--- config.mk ---
export PLATFORM = asap7
export DESIGN_NAME = laser_beacon_tx
export DESIGN_NICKNAME = d
export VERILOG_FILES = /design/src/rtl/laser_beacon_tx.sv
export SDC_FILE = /design/constraint.sdc
export NUM_CORES = 1
export LEC_CHECK = 0
export BUFFER_PORTS_ARGS = -buffer_cell BUFx2_ASAP7_75t_R
export CAP_MARGIN = 20
export CORE_AREA = 1 1 11.2 11.4
export CORNER = TC
export DETAILED_ROUTE_END_ITERATION = 6
export DIE_AREA = 0 0 12.2 12.4
export PLACE_DENSITY_LB_ADDON = 0.05
export SYNTH_ARGS = -nofsm -noshare
export SYNTH_HDL_FRONTEND = slang
export SYNTH_SLANG_ARGS = --single-unit
--- constraint.sdc ---
# times in ps, capacitances in fF
create_clock -name clk -period 330 [get_ports clk]
set_input_delay 66 -clock clk [delete_from_list [all_inputs] [get_ports clk]]
set_output_delay 66 -clock clk [all_outputs]
set_load 5 [all_outputs]
--- src/rtl/laser_beacon_tx.sv ---
// laser_beacon_tx: on-off keyed laser beacon frame transmitter (START, 8 data MSB first, optional parity, STOP, GAP).
// Define LASER_BEACON_PARITY_EN to add an even-parity slot after the data bits.
module laser_beacon_tx #(
  parameter int CARRIER_DIV      = 25,
  parameter int CARRIERS_PER_BIT = 8,
  parameter int GAP_SLOTS        = 4
) (
  input  logic       clk,
  input  logic       rstn,
  input  logic       tx_valid,
  input  logic [7:0] tx_data,
  output logic       tx_ready,
  output logic       laser_out,
  output logic       tx_done,
  output logic       busy
);
  localparam int S  = 2 * CARRIER_DIV * CARRIERS_PER_BIT;
  localparam int SW = $clog2(S);
  localparam int CW = $clog2(CARRIER_DIV + 1);
  localparam int BW = $clog2((GAP_SLOTS > 8 ? GAP_SLOTS : 8) + 1);
  typedef enum logic [2:0] {
    IDLE, START, DATA,
`ifdef LASER_BEACON_PARITY_EN
    PARITY,
`endif
    STOP, GAP
  } state_t;
  state_t        state_q, state_d;
  logic [SW-1:0] slot_q, slot_d;
  logic [CW-1:0] car_q, car_d;
  logic [BW-1:0] bit_q, bit_d;
  logic [7:0]    data_q, data_d;
  logic          ph_q, ph_d, laser_q, laser_d, done_q, done_d, ready_q, ready_d;
  logic          slot_end, par_on, last_d;
  assign slot_end = slot_q == SW'(S - 1);
  always_comb begin
    state_d = state_q;
    slot_d  = slot_q;
    car_d   = car_q;
    bit_d   = bit_q;
    ph_d    = ph_q;
    data_d  = data_q;
    if (state_q == IDLE) begin
      if (tx_valid) begin
        state_d = START;
        data_d  = tx_data;
        slot_d  = '0;
        car_d   = '0;
        bit_d   = '0;
        ph_d    = 1'b1;
      end
    end else if (slot_end) begin
      // carrier phase restarts high at every slot boundary
      slot_d = '0;
      car_d  = '0;
      ph_d   = 1'b1;
      bit_d  = '0;
      case (state_q)
        START: state_d = DATA;
        DATA: begin
          bit_d = bit_q + 1'b1;
`ifdef LASER_BEACON_PARITY_EN
          if (bit_q == BW'(7)) state_d = PARITY;
`else
          if (bit_q == BW'(7)) state_d = STOP;
`endif
        end
`ifdef LASER_BEACON_PARITY_EN
        PARITY: state_d = STOP;
`endif
        STOP: state_d = GAP_SLOTS == 0 ? IDLE : GAP;
        GAP: begin
          bit_d   = bit_q + 1'b1;
          state_d = bit_q == BW'(GAP_SLOTS - 1) ? IDLE : GAP;
        end
        default: state_d = IDLE;
      endcase
    end else begin
      slot_d = slot_q + 1'b1;
      car_d  = car_q == CW'(CARRIER_DIV - 1) ? '0 : car_q + 1'b1;
      ph_d   = car_q == CW'(CARRIER_DIV - 1) ? ~ph_q : ph_q;
    end
`ifdef LASER_BEACON_PARITY_EN
    par_on = state_d == PARITY && ^data_d;
`else
    par_on = 1'b0;
`endif
    laser_d = ph_d && (state_d == START || (state_d == DATA && data_d[~bit_d[2:0]]) || par_on);
    last_d  = GAP_SLOTS == 0 ? state_d == STOP : (state_d == GAP && bit_d == BW'(GAP_SLOTS - 1));
    done_d  = last_d && slot_d == SW'(S - 1);
    ready_d = state_d == IDLE;
  end
  always_ff @(posedge clk or negedge rstn) begin
    if (!rstn) begin
      state_q <= IDLE;
      slot_q  <= '0;
      car_q   <= '0;
      bit_q   <= '0;
      ph_q    <= 1'b0;
      data_q  <= '0;
      laser_q <= 1'b0;
      done_q  <= 1'b0;
      ready_q <= 1'b1;
    end else begin
      state_q <= state_d;
      slot_q  <= slot_d;
      car_q   <= car_d;
      bit_q   <= bit_d;
      ph_q    <= ph_d;
      data_q  <= data_d;
      laser_q <= laser_d;
      done_q  <= done_d;
      ready_q <= ready_d;
    end
  end
  assign laser_out = laser_q;
  assign tx_done   = done_q;
  assign tx_ready  = ready_q;
  assign busy      = ~ready_q;
endmodule

==> out/metrics.cfg, run 1 <==
[outcome]
outcome = finished with violations
violations = setup timing

[clock_network]
htreeDepth = 2
hold_buffers = 0
cts_buffer_depth = 2
clock_latency_ps = 53
numCtsBuffers = 5
cts.sinks = 33
cts_root_buf = BUFx2
cts_tree = built
clk_pin_slew_ps = 34

[power_and_ir_drop]
seq_power_share_pct = 31.1
switchingPower_w = 0.000279
p_leak_nw = 32.0
switching_share_pct = 36.9
p_total_w = 0.000756
clkPwrFrac_pct = 11.2
peakVddDrop_v = 0.00514
p_int_w = 0.000477
pwr_density_cell_nw_per_um2 = 19000
power_frac_comb_pct = 57.7

[cells_and_area]
final_layout_size_suffix_gt1_share_pct = 41.7
fin_area_um2 = 39.9
diodes = 0
area_growth_pct = 31.3
utilization_pct = 38.3
nets = 331
fillers = 547

[synth]
synth_commonest_cells = DFFASRHQNx1, INVx1, AO21x1
synth_ff_type = DFFASRHQNx1
synth_area_leaders = DFFASRHQNx1, OA21x2, AO21x1
synth_seq_cells = 33
yosysTopAreaCellShare_pct = 41.2
ys_warn_count = 1
syn_avg_cell_area_um2 = 0.135
async_flop_share_pct = 100
yosysUniqueCellTypes = 31
synth.most_common_cell = DFFASRHQNx1
synth.cell_area_um2 = 30.4
ys_seq_area_share_pct = 41.2
syn_inst = 225
yosysTopAreaCell = DFFASRHQNx1

[timing]
fin_crit_sh_pct = 110
setup_viol = 2
rsz0062_at_grt = true
relSlewSlack_pct = 52.1
worst_pin_slew_ps = 153
drv_slew = 0
fin_hold_ws_ps = 29.7
final.setup.worst_slack_ps = -32.4
hold_viol = 0
skew_ps = 4.93
timing.fmax_mhz = 2760
min_period_ps = 362

[min_path]
worstHoldPathType = input pin to flip-flop
hold_path_depth = 2
min_from = tx_data[2]

[routing]
finalWirelength_um = 678
drt_iter0_drc = 53
m4_length_um = 29
routedWlPerCell_um = 1.71
remaining_drc_errors = 0
via_per_inst = 5.86
wl_m2_um = 269
drt_pass1_iterations = 3
num_vias = 2326
ant_nets = 0
wl_m3_um = 364

[die]
num_io_pins = 15
core.rowCount = 38
die_area_um2 = 151
die_x_um = 12.2
core-area_um2 = 104
initial_utilization_pct = 29.2
die_h_um = 12.4

[setup_path]
cp_max_fo = 5
cp-end-kind = flip-flop
cp-start-kind = flip-flop
rr_worst_depth = 9
critical_path_class = flip-flop to flip-flop
cp.arrival_ps = 398
rrSetupSlack_ps = -32
r2r-start = slot_q[0]
r2r-end = tx_done
critPathLaunch = slot_q[0]
cp-endpoint = tx_done
worstPathRequired_ps = 366

[global_route]
grt_max_degree = 34
grt_overflow = 0
grt_pass1_wl_um = 1070
first_global_vias = 2184
grt_usage_pct = 5.74

[placement]
dp_slack_ps = -33.1
port_buffers = 14
dpl_cell_area_um2 = 37.9
dpl.hpwl_um = 519
gp_congestion = 0.540

[run]
maxCapViolCount = 0

layout make-up:
cell class | count | area [um2] | area share (%)
sequential | 33 | 12.5 | 31.4
multi-input combinational | 143 | 14.9 | 37.4
timing repair buffer | 73 | 6.53 | 16.4
inverter | 31 | 1.41 | 3.55
clock buffer | 8 | 0.846 | 2.12
tie | 33 | 1.44 | 3.62
tap | 76 | 2.22 | 5.56
registers in the layout, summed over array words and instances (netlist names):
name,flops
tx_ready,1
ph_q,1
tx_done,1
slot_q,9
bit_q,4
state_q,3
car_q,5
data_q,8
laser_out,1
through the flow:
step           instances  TNS, ps
2_1_floorplan        257    -75.7
3_3_place_gp         379    -70.7
3_5_place_dp         379    -71.8
4_1_cts              388    -69.6
6_report             397    -63.1
5_1_grt              397    -89.8
kinds of logic (layout without fill, tap and decap cells):
kind of cell / after synthesis / count (layout) / synth area share [%]
xor+xnor: 3 / 3 / 1.58
buf+inv: 48 / 112 / 9.75
other cells: 1 / 33 / 0.144
flops: 33 / 33 / 41.2
compound gates: 56 / 56 / 20.4
simple gates: 84 / 84 / 26.9
what timing repair did:
item | in CTS | in global routing
resized for setup | 4 | 2
setup buffers | 1 | 9
hold endpoints to repair | 0 | 0
pin swaps | 1 | 13
endpoints found under the setup margin | 3 | 5
layer usage:
| layer | GRT usage, % | vias up | part of all wire [%] |
|---|---|---|---|
| M7 | 0 | - | 0 |
| M6 | 0 | 0 | 0 |
| M5 | 1.69 | 0 | 2.1 |
| M4 | 1.53 | 19 | 4.3 |
| M3 | 12.6 | 71 | 54 |
| M2 | 12.0 | 1304 | 40 |
| M1 | - | 932 | - |
critical path, stage by stage, from the launching register on:
cell,delay (ps)
DFFASRHQNx1,70
OR4x1,54
OR5x2,63
BUFx6f,22
AO21x1,21
OA21x2,19
INVx2,10
OA211x2,27
AND4x1,28
AND4x1,30
power by group through the flow:
stage | Sequential (W) | Clock, W | Combinational [W]
6_report | 0.000236 | 0.0000847 | 0.000436
5_1_grt | 0.000240 | 0.0000915 | 0.000459
4_1_cts | 0.000237 | 0.0000878 | 0.000419
3_5_place_dp | 0.000241 | 0 | 0.000415
3_3_place_gp | 0.000240 | 0 | 0.000416
2_1_floorplan | 0.000237 | 0 | 0.000319
placed cells by master (no fill, tap or decap), types with 9 or more instances in the layout:
cell type,Yosys,final
NOR2x1,11,10
BUFx3,3,53
OR2x2,14,14
AO21x1,15,15
OA21x2,13,13
INVx1,29,27
DFFASRHQNx1,33,33
OR3x1,10,10
BUFx2,10,20
AND4x1,10,10
TIEHIx1,1,33
OA211x2,9,9
how the worst min path moves through the flow:
| stage | endpoint |
|---|---|
| 4_1_cts | data_q[2] |
| 6_report | data_q[2] |
| 5_1_grt | data_q[2] |
| 3_5_place_dp | ph_q |
| 3_3_place_gp | ph_q |
| 2_1_floorplan | tx_ready |
Power figures use the tool's default switching activity.
==> run 2, diff against run 1 <==
--- a/config.mk
+++ b/config.mk
@@ -6,7 +6,8 @@
 export NUM_CORES = 1
 export LEC_CHECK = 0
 export BUFFER_PORTS_ARGS = -buffer_cell BUFx2_ASAP7_75t_R
-export CAP_MARGIN = 20
+export CELL_PAD_IN_SITES_DETAIL_PLACEMENT = 0
+export CELL_PAD_IN_SITES_GLOBAL_PLACEMENT = 2
 export CORE_AREA = 1 1 11.2 11.4
 export CORNER = TC
 export DETAILED_ROUTE_END_ITERATION = 6
==> constraint.sdc (replaced) <==
# times in ps, capacitances in fF
create_clock -name clk -period 300 [get_ports clk]
set_input_delay 60 -clock clk [delete_from_list [all_inputs] [get_ports clk]]
set_output_delay 60 -clock clk [all_outputs]
set_load 5 [all_outputs]
==> run 2 against run 1 <==
Effect of this change: the flow still finishes with violations (setup timing); critical endpoint is now laser_out; core utilization up 0.91 points; flip-flop and latch count unchanged; largest power group unchanged; highest routed layer unchanged; critical path type unchanged; routed wire length up 1.9%; largest cell class unchanged.
==> out/metrics.cfg, run 2 (same netlist as run 1, synthesis figures left out) <==
[outcome]
outcome = finished with violations
violations = setup timing

[placement]
port_buffers = 14  ; unchanged
dpl.hpwl_um = 550  ; +5.8%
dp_slack_ps = -52.9  ; -19.8 ps
gp_congestion = 0.551  ; +2.0%
dp.cells = 387  ; +2.1%

[clock_network]
cts_buffer_depth = 2  ; unchanged
hold_buffers = 0  ; unchanged
clk_pin_slew_ps = 31  ; -3 ps
cts.sinks = 33  ; unchanged
htreeDepth = 2  ; unchanged
numCtsBuffers = 5  ; unchanged
cts_root_buf = BUFx2
clock_latency_ps = 52  ; about the same
cts_tree = built

[setup_path]
rrSetupSlack_ps = -56  ; -23 ps
critPathLaunch = slot_q[1]
worstPathRequired_ps = 349  ; -17 ps
cp.arrival_ps = 404  ; +6 ps
r2r-end = laser_out
cp-start-kind = flip-flop
cp-endpoint = laser_out
cp-end-kind = flip-flop
r2r-start = slot_q[1]
cp_max_fo = 4  ; -1
rr_worst_depth = 7  ; -2
critical_path_class = flip-flop to flip-flop

[cells_and_area]
top_regs = slot_q (9), data_q (8), car_q (5)
most-common-layout-cells = BUFx3, DFFASRHQNx1, TIEHIx1, INVx1, BUFx2
layout.cells.non_filler = 406  ; +2.3%
utilization_pct = 39.2  ; +0.91 points
largest_register_ffs = 9  ; unchanged
nets = 340  ; +2.7%
top_register = slot_q
final_layout_size_suffix_gt1_share_pct = 43.9  ; +2.2 points
area_growth_pct = 34.4
final_common_cell = BUFx3
diodes = 0  ; unchanged

[timing]
setup_tns_ps = -171  ; -108 ps
fin_hold_ws_ps = 17.3  ; -12.4 ps
relSlewSlack_pct = 66.4  ; +14 points
setup_viol = 6  ; +4
rsz0062_at_grt = true
fin_crit_sh_pct = 119  ; +8.8 points
final.setup.worst_slack_ps = -55.7  ; -23.3 ps
hold_viol = 0  ; unchanged
timing.fmax_mhz = 2810  ; +1.9%
worst_pin_slew_ps = 107  ; -46.0 ps
drv_slew = 0  ; unchanged
skew_ps = 4.50  ; -0.434 ps
min_period_ps = 356  ; -6.68 ps

[die]
die_area_um2 = 151  ; unchanged
core-area_um2 = 104  ; unchanged
core.rowCount = 38  ; unchanged
initial_utilization_pct = 29.2  ; unchanged
die_x_um = 12.2  ; unchanged
num_io_pins = 15  ; unchanged
die_h_um = 12.4  ; unchanged

[global_route]
grt_overflow = 0  ; unchanged
grt_usage_pct = 5.96  ; +0.22 points
grt_max_degree = 24  ; -29%
grt_pass1_wl_um = 1120  ; +4.7%
first_global_vias = 2274  ; +4.1%

[min_path]
worstHoldPathType = input pin to asynchronous set/reset pin

[routing]
drt_pass1_iterations = 3  ; unchanged
finalWirelength_um = 691  ; +1.9%
drt_iter0_drc = 26  ; -51%
num_vias = 2356  ; +1.3%
via_per_inst = 5.80  ; -0.96%
remaining_drc_errors = 0  ; unchanged
ant_nets = 0  ; unchanged
routedWlPerCell_um = 1.70  ; -0.34%

[run]
maxCapViolCount = 0  ; unchanged

[power_and_ir_drop]
p_leak_nw = 33.8  ; +5.5%
pwr_density_cell_nw_per_um2 = 20200  ; +6.2%
peakVddDrop_v = 0.00470  ; -8.7%

==> run 2: per-stage QoR <==
step                cell area (um2)  power (W)
global placement               38.7   0.000739
floorplan                      32.0   0.000613
global route                   40.8   0.000862
finish                         40.8   0.000823
CTS                            40.4   0.000822
detailed placement             38.7   0.000738
==> run 2: worst max-delay path, stage by stage (launching register included) <==
cell and delay, ps:
DFFASRHQNx1 66, OR4x1 51, OR5x2 58, AO221x1 42, OA211x2 43, OR4x1 37
AO32x1 31, OR2x2 23
==> run 2: repair_timing <==
action                                  4_1_cts  5_1_grt
gates cloned                                  0        0
pin swaps                                     9       10
resized for setup                             7        6
setup buffers                                 8        5
endpoints found under the setup margin        8       10
==> run 2: how the worst min path moves through the flow <==
stage | from | end | slack, ps | cells after the start
after floorplan | rstn | tx_ready | 33 | 0
after global placement | ph_q | ph_q | 67 | 1
after detailed placement | ph_q | ph_q | 67 | 1
after CTS | rstn | data_q[0] | 19 | 1
after global routing | rstn | data_q[0] | 16 | 1
final | rstn | data_q[0] | 17 | 1
==> run 2: routing by layer <==
layer,routed length (um),up-vias,GRT usage [%]
M7,0,-,0
M6,0,0,0
M5,14,0,1.44
M4,31,19,1.45
M3,368,72,13.2
M2,277,1316,12.7
M1,-,949,-
==> run 2: layout make-up <==
class	instances	area, um2
Clock buffer	8	0.583
Fill cell	562	63.3
Inverter	31	1.41
Multi-Input combinational cell	143	15.2
Sequential cell	33	12.5
Tap cell	76	2.22
Tie cell	33	1.44
Timing Repair Buffer	82	7.49
==> run 2: power breakdown <==
part | internal, W | total, W | leakage (nW) | switching [W]
clock | 0.0000267 | 0.0000703 | 0.546 | 0.0000436
sequential | 0.000212 | 0.000254 | 5.74 | 0.0000422
combinational | 0.000275 | 0.000498 | 27.5 | 0.000223
total | 0.000514 | 0.000823 | 33.8 | 0.000309
==> run 3, diff against run 2 <==
--- a/config.mk
+++ b/config.mk
@@ -13,6 +13,7 @@
 export DETAILED_ROUTE_END_ITERATION = 6
 export DIE_AREA = 0 0 12.2 12.4
 export PLACE_DENSITY_LB_ADDON = 0.05
+export REMOVE_ABC_BUFFERS = 1
 export SYNTH_ARGS = -nofsm -noshare
 export SYNTH_HDL_FRONTEND = slang
 export SYNTH_SLANG_ARGS = --single-unit
==> constraint.sdc (replaced) <==
# times in ps, capacitances in fF
create_clock -name clk -period 300 [get_ports clk]
set_input_delay 45 -clock clk [delete_from_list [all_inputs] [get_ports clk]]
set_output_delay 45 -clock clk [all_outputs]
set_load 5 [all_outputs]
==> run 3 against run 2 <==
Effect of this change: the flow still finishes with violations (setup timing); non-clock buffer count increased by 6; cell count increased by 0.99%; sequential power is essentially flat; combinational power is 4.6% higher; setup slack improved by 9.2 ps; routed wire length rose by 1.6%; flip-flop and latch count unchanged; critical endpoint unchanged; largest cell class unchanged; highest routed layer unchanged.
==> out/metrics.cfg, run 3 (same netlist as run 1, synthesis figures left out) <==
[cells_and_area]
top_register = slot_q
utilization_pct = 39.6  ; +0.41 points
nets = 346  ; +1.8%
final_common_cell = BUFx3
fillers = 563  ; +0.18%
multi_input_area_um2 = 15.2  ; about the same
final_layout_size_suffix_gt1_share_pct = 44.3  ; +0.37 points
diodes = 0  ; unchanged
top_regs = slot_q (9), data_q (8), car_q (5)
largest_register_ffs = 9  ; unchanged
area_growth_pct = 35.8
seq_area_um2 = 12.5  ; unchanged
fin_area_um2 = 41.2  ; +1.0%
most-common-layout-cells = BUFx3, DFFASRHQNx1, TIEHIx1, INVx1, BUFx2

[timing]
final.setup.worst_slack_ps = -46.5  ; +9.16 ps
rsz0062_at_grt = true
relSlewSlack_pct = 75.9  ; +9.5 points
fin_hold_ws_ps = 9.12  ; -8.19 ps
fin_crit_sh_pct = 116  ; -3.1 points
drv_slew = 0  ; unchanged
setup_viol = 9  ; +3
worst_pin_slew_ps = 77.1  ; -30.3 ps
skew_ps = 6.86  ; +2.37 ps
timing.fmax_mhz = 2890  ; +2.6%
hold_viol = 0  ; unchanged
min_period_ps = 347  ; -9.16 ps

[die]
die_x_um = 12.2  ; unchanged
die_area_um2 = 151  ; unchanged
core.rowCount = 38  ; unchanged
die_h_um = 12.4  ; unchanged
initial_utilization_pct = 29.2  ; unchanged
num_io_pins = 15  ; unchanged
core-area_um2 = 104  ; unchanged

[setup_path]
cp_max_fo = 4  ; unchanged
path_cells = OR4x1 > OR5x2 > AO221x1 > OA211x2 > OR4x1 > AO32x1 > OR2x2
critical_path_class = flip-flop to flip-flop
rrSetupSlack_ps = -47  ; +9 ps
slowest_stage = DFFASRHQNx1
worstPathRequired_ps = 352  ; +4 ps
r2r-start = slot_q[3]
cpMostUsedCell = OR4x1
rr_worst_depth = 7  ; unchanged
cp.arrival_ps = 399  ; -6 ps
cpPeakStageDelay_ps = 68  ; +2 ps
cp-end-kind = flip-flop
cp-start-kind = flip-flop
r2r-end = laser_out

[routing]
num_vias = 2312  ; -1.9%
ant_nets = 0  ; unchanged
drt_pass1_iterations = 2  ; -1
via_per_inst = 5.64  ; -2.8%
routedWlPerCell_um = 1.71  ; +0.60%
drt_iter0_drc = 12  ; -54%
finalWirelength_um = 702  ; +1.6%
remaining_drc_errors = 0  ; unchanged

[clock_network]
cts.sinks = 33  ; unchanged
clk_pin_slew_ps = 34  ; +3 ps
cts_tree = built
cts_root_buf = BUFx2
cts_buffer_depth = 2  ; unchanged
numCtsBuffers = 5  ; unchanged
clock_latency_ps = 53  ; about the same
htreeDepth = 2  ; unchanged

[global_route]
grt_pass1_wl_um = 1120  ; -0.18%
grt_overflow = 0  ; unchanged
first_global_vias = 2233  ; -1.8%
grt_max_degree = 20  ; -17%
grt_usage_pct = 6.07  ; +0.10 points

[placement]
dpl_cell_area_um2 = 39.1  ; +0.83%
dpl.hpwl_um = 556  ; +1.3%
port_buffers = 14  ; unchanged
gp_congestion = 0.536  ; -2.7%

[run]
maxCapViolCount = 0  ; unchanged

[power_and_ir_drop]
peakVddDrop_v = 0.00474  ; +0.82%
p_leak_nw = 34.2  ; +1.2%
pwr_density_cell_nw_per_um2 = 20500  ; +2.0%

[outcome]
outcome = finished with violations
violations = setup timing

[min_path]
worstHoldPathType = input pin to asynchronous set/reset pin

==> run 3: cell types whose count changed in the layout (fill, tap and decap cells not counted) <==
cell    before  now
BUFx3       59   65
BUFx2       22   20
INVx1       27   29
INVx2        4    2
BUFx10       0    1
BUFx6f       9    8
OR4x1        6    5
OR4x2        0    1
==> run 3: worst max path at each step <==
| stage | cells after the start | slack (ps) | endpoint | from |
|---|---|---|---|---|
| 2_1_floorplan | 7 | -105 | laser_out | slot_q[0] |
| 3_3_place_gp | 7 | -48 | laser_out | slot_q[3] |
| 3_5_place_dp | 7 | -49 | laser_out | slot_q[3] |
| 4_1_cts | 7 | -47 | laser_out | slot_q[1] |
| 5_1_grt | 8 | -56 | laser_out | slot_q[3] |
| 6_report | 7 | -47 | laser_out | slot_q[3] |
==> run 3: metrics by stage <==
step | setup WS (ps) | setup TNS [ps] | power [W] | instances
after CTS | -47.1 | -121 | 0.000849 | 407
after global placement | -47.5 | -199 | 0.000757 | 393
final | -46.5 | -155 | 0.000848 | 410
after floorplan | -105 | -423 | 0.000576 | 240
after detailed placement | -48.6 | -192 | 0.000755 | 393
after global routing | -55.6 | -240 | 0.000886 | 410
==> run 3: final cells by class <==
cell class / instances / share of cell area (%)
inverters: 31 / 3.36
flip-flops and latches: 33 / 30.3
tie cells: 33 / 3.50
repair buffers: 88 / 19.3
clock buffers: 6 / 1.38
multi-input cells: 143 / 36.8
well taps: 76 / 5.37
==> run 3: repair_timing <==
action | CTS | global route
pin swaps | 12 | 4
gates resized for setup | 9 | 1
endpoints found under the setup margin | 11 | 10
hold buffers | 1 | 0
hold endpoints to repair | 13 | 0
setup buffers | 7 | 3
==> run 3: power by group <==
| group | switching [W] | leakage, nW | internal [W] |
|---|---|---|---|
| clock network | 0.0000432 | 0.648 | 0.0000310 |
| logic | 0.000228 | 27.8 | 0.000293 |
| registers | 0.0000399 | 5.74 | 0.000212 |
==> run 3: routing by layer <==
metal	routed length [um]	share of wire, %	global-route usage (%)	up-vias
M1	-	-	-	960
M4	25	3.6	1.50	18
M6	0	0	0	0
M7	0	0	0	-
M5	14	2.0	1.83	0
M2	277	39	12.3	1282
M3	384	55	13.7	52
==> run 3: critical path: cells and delay by family (launching register included) <==
family	cells	cell delay [ps]
compound gates	3	112
flops	1	68
simple gates	4	165
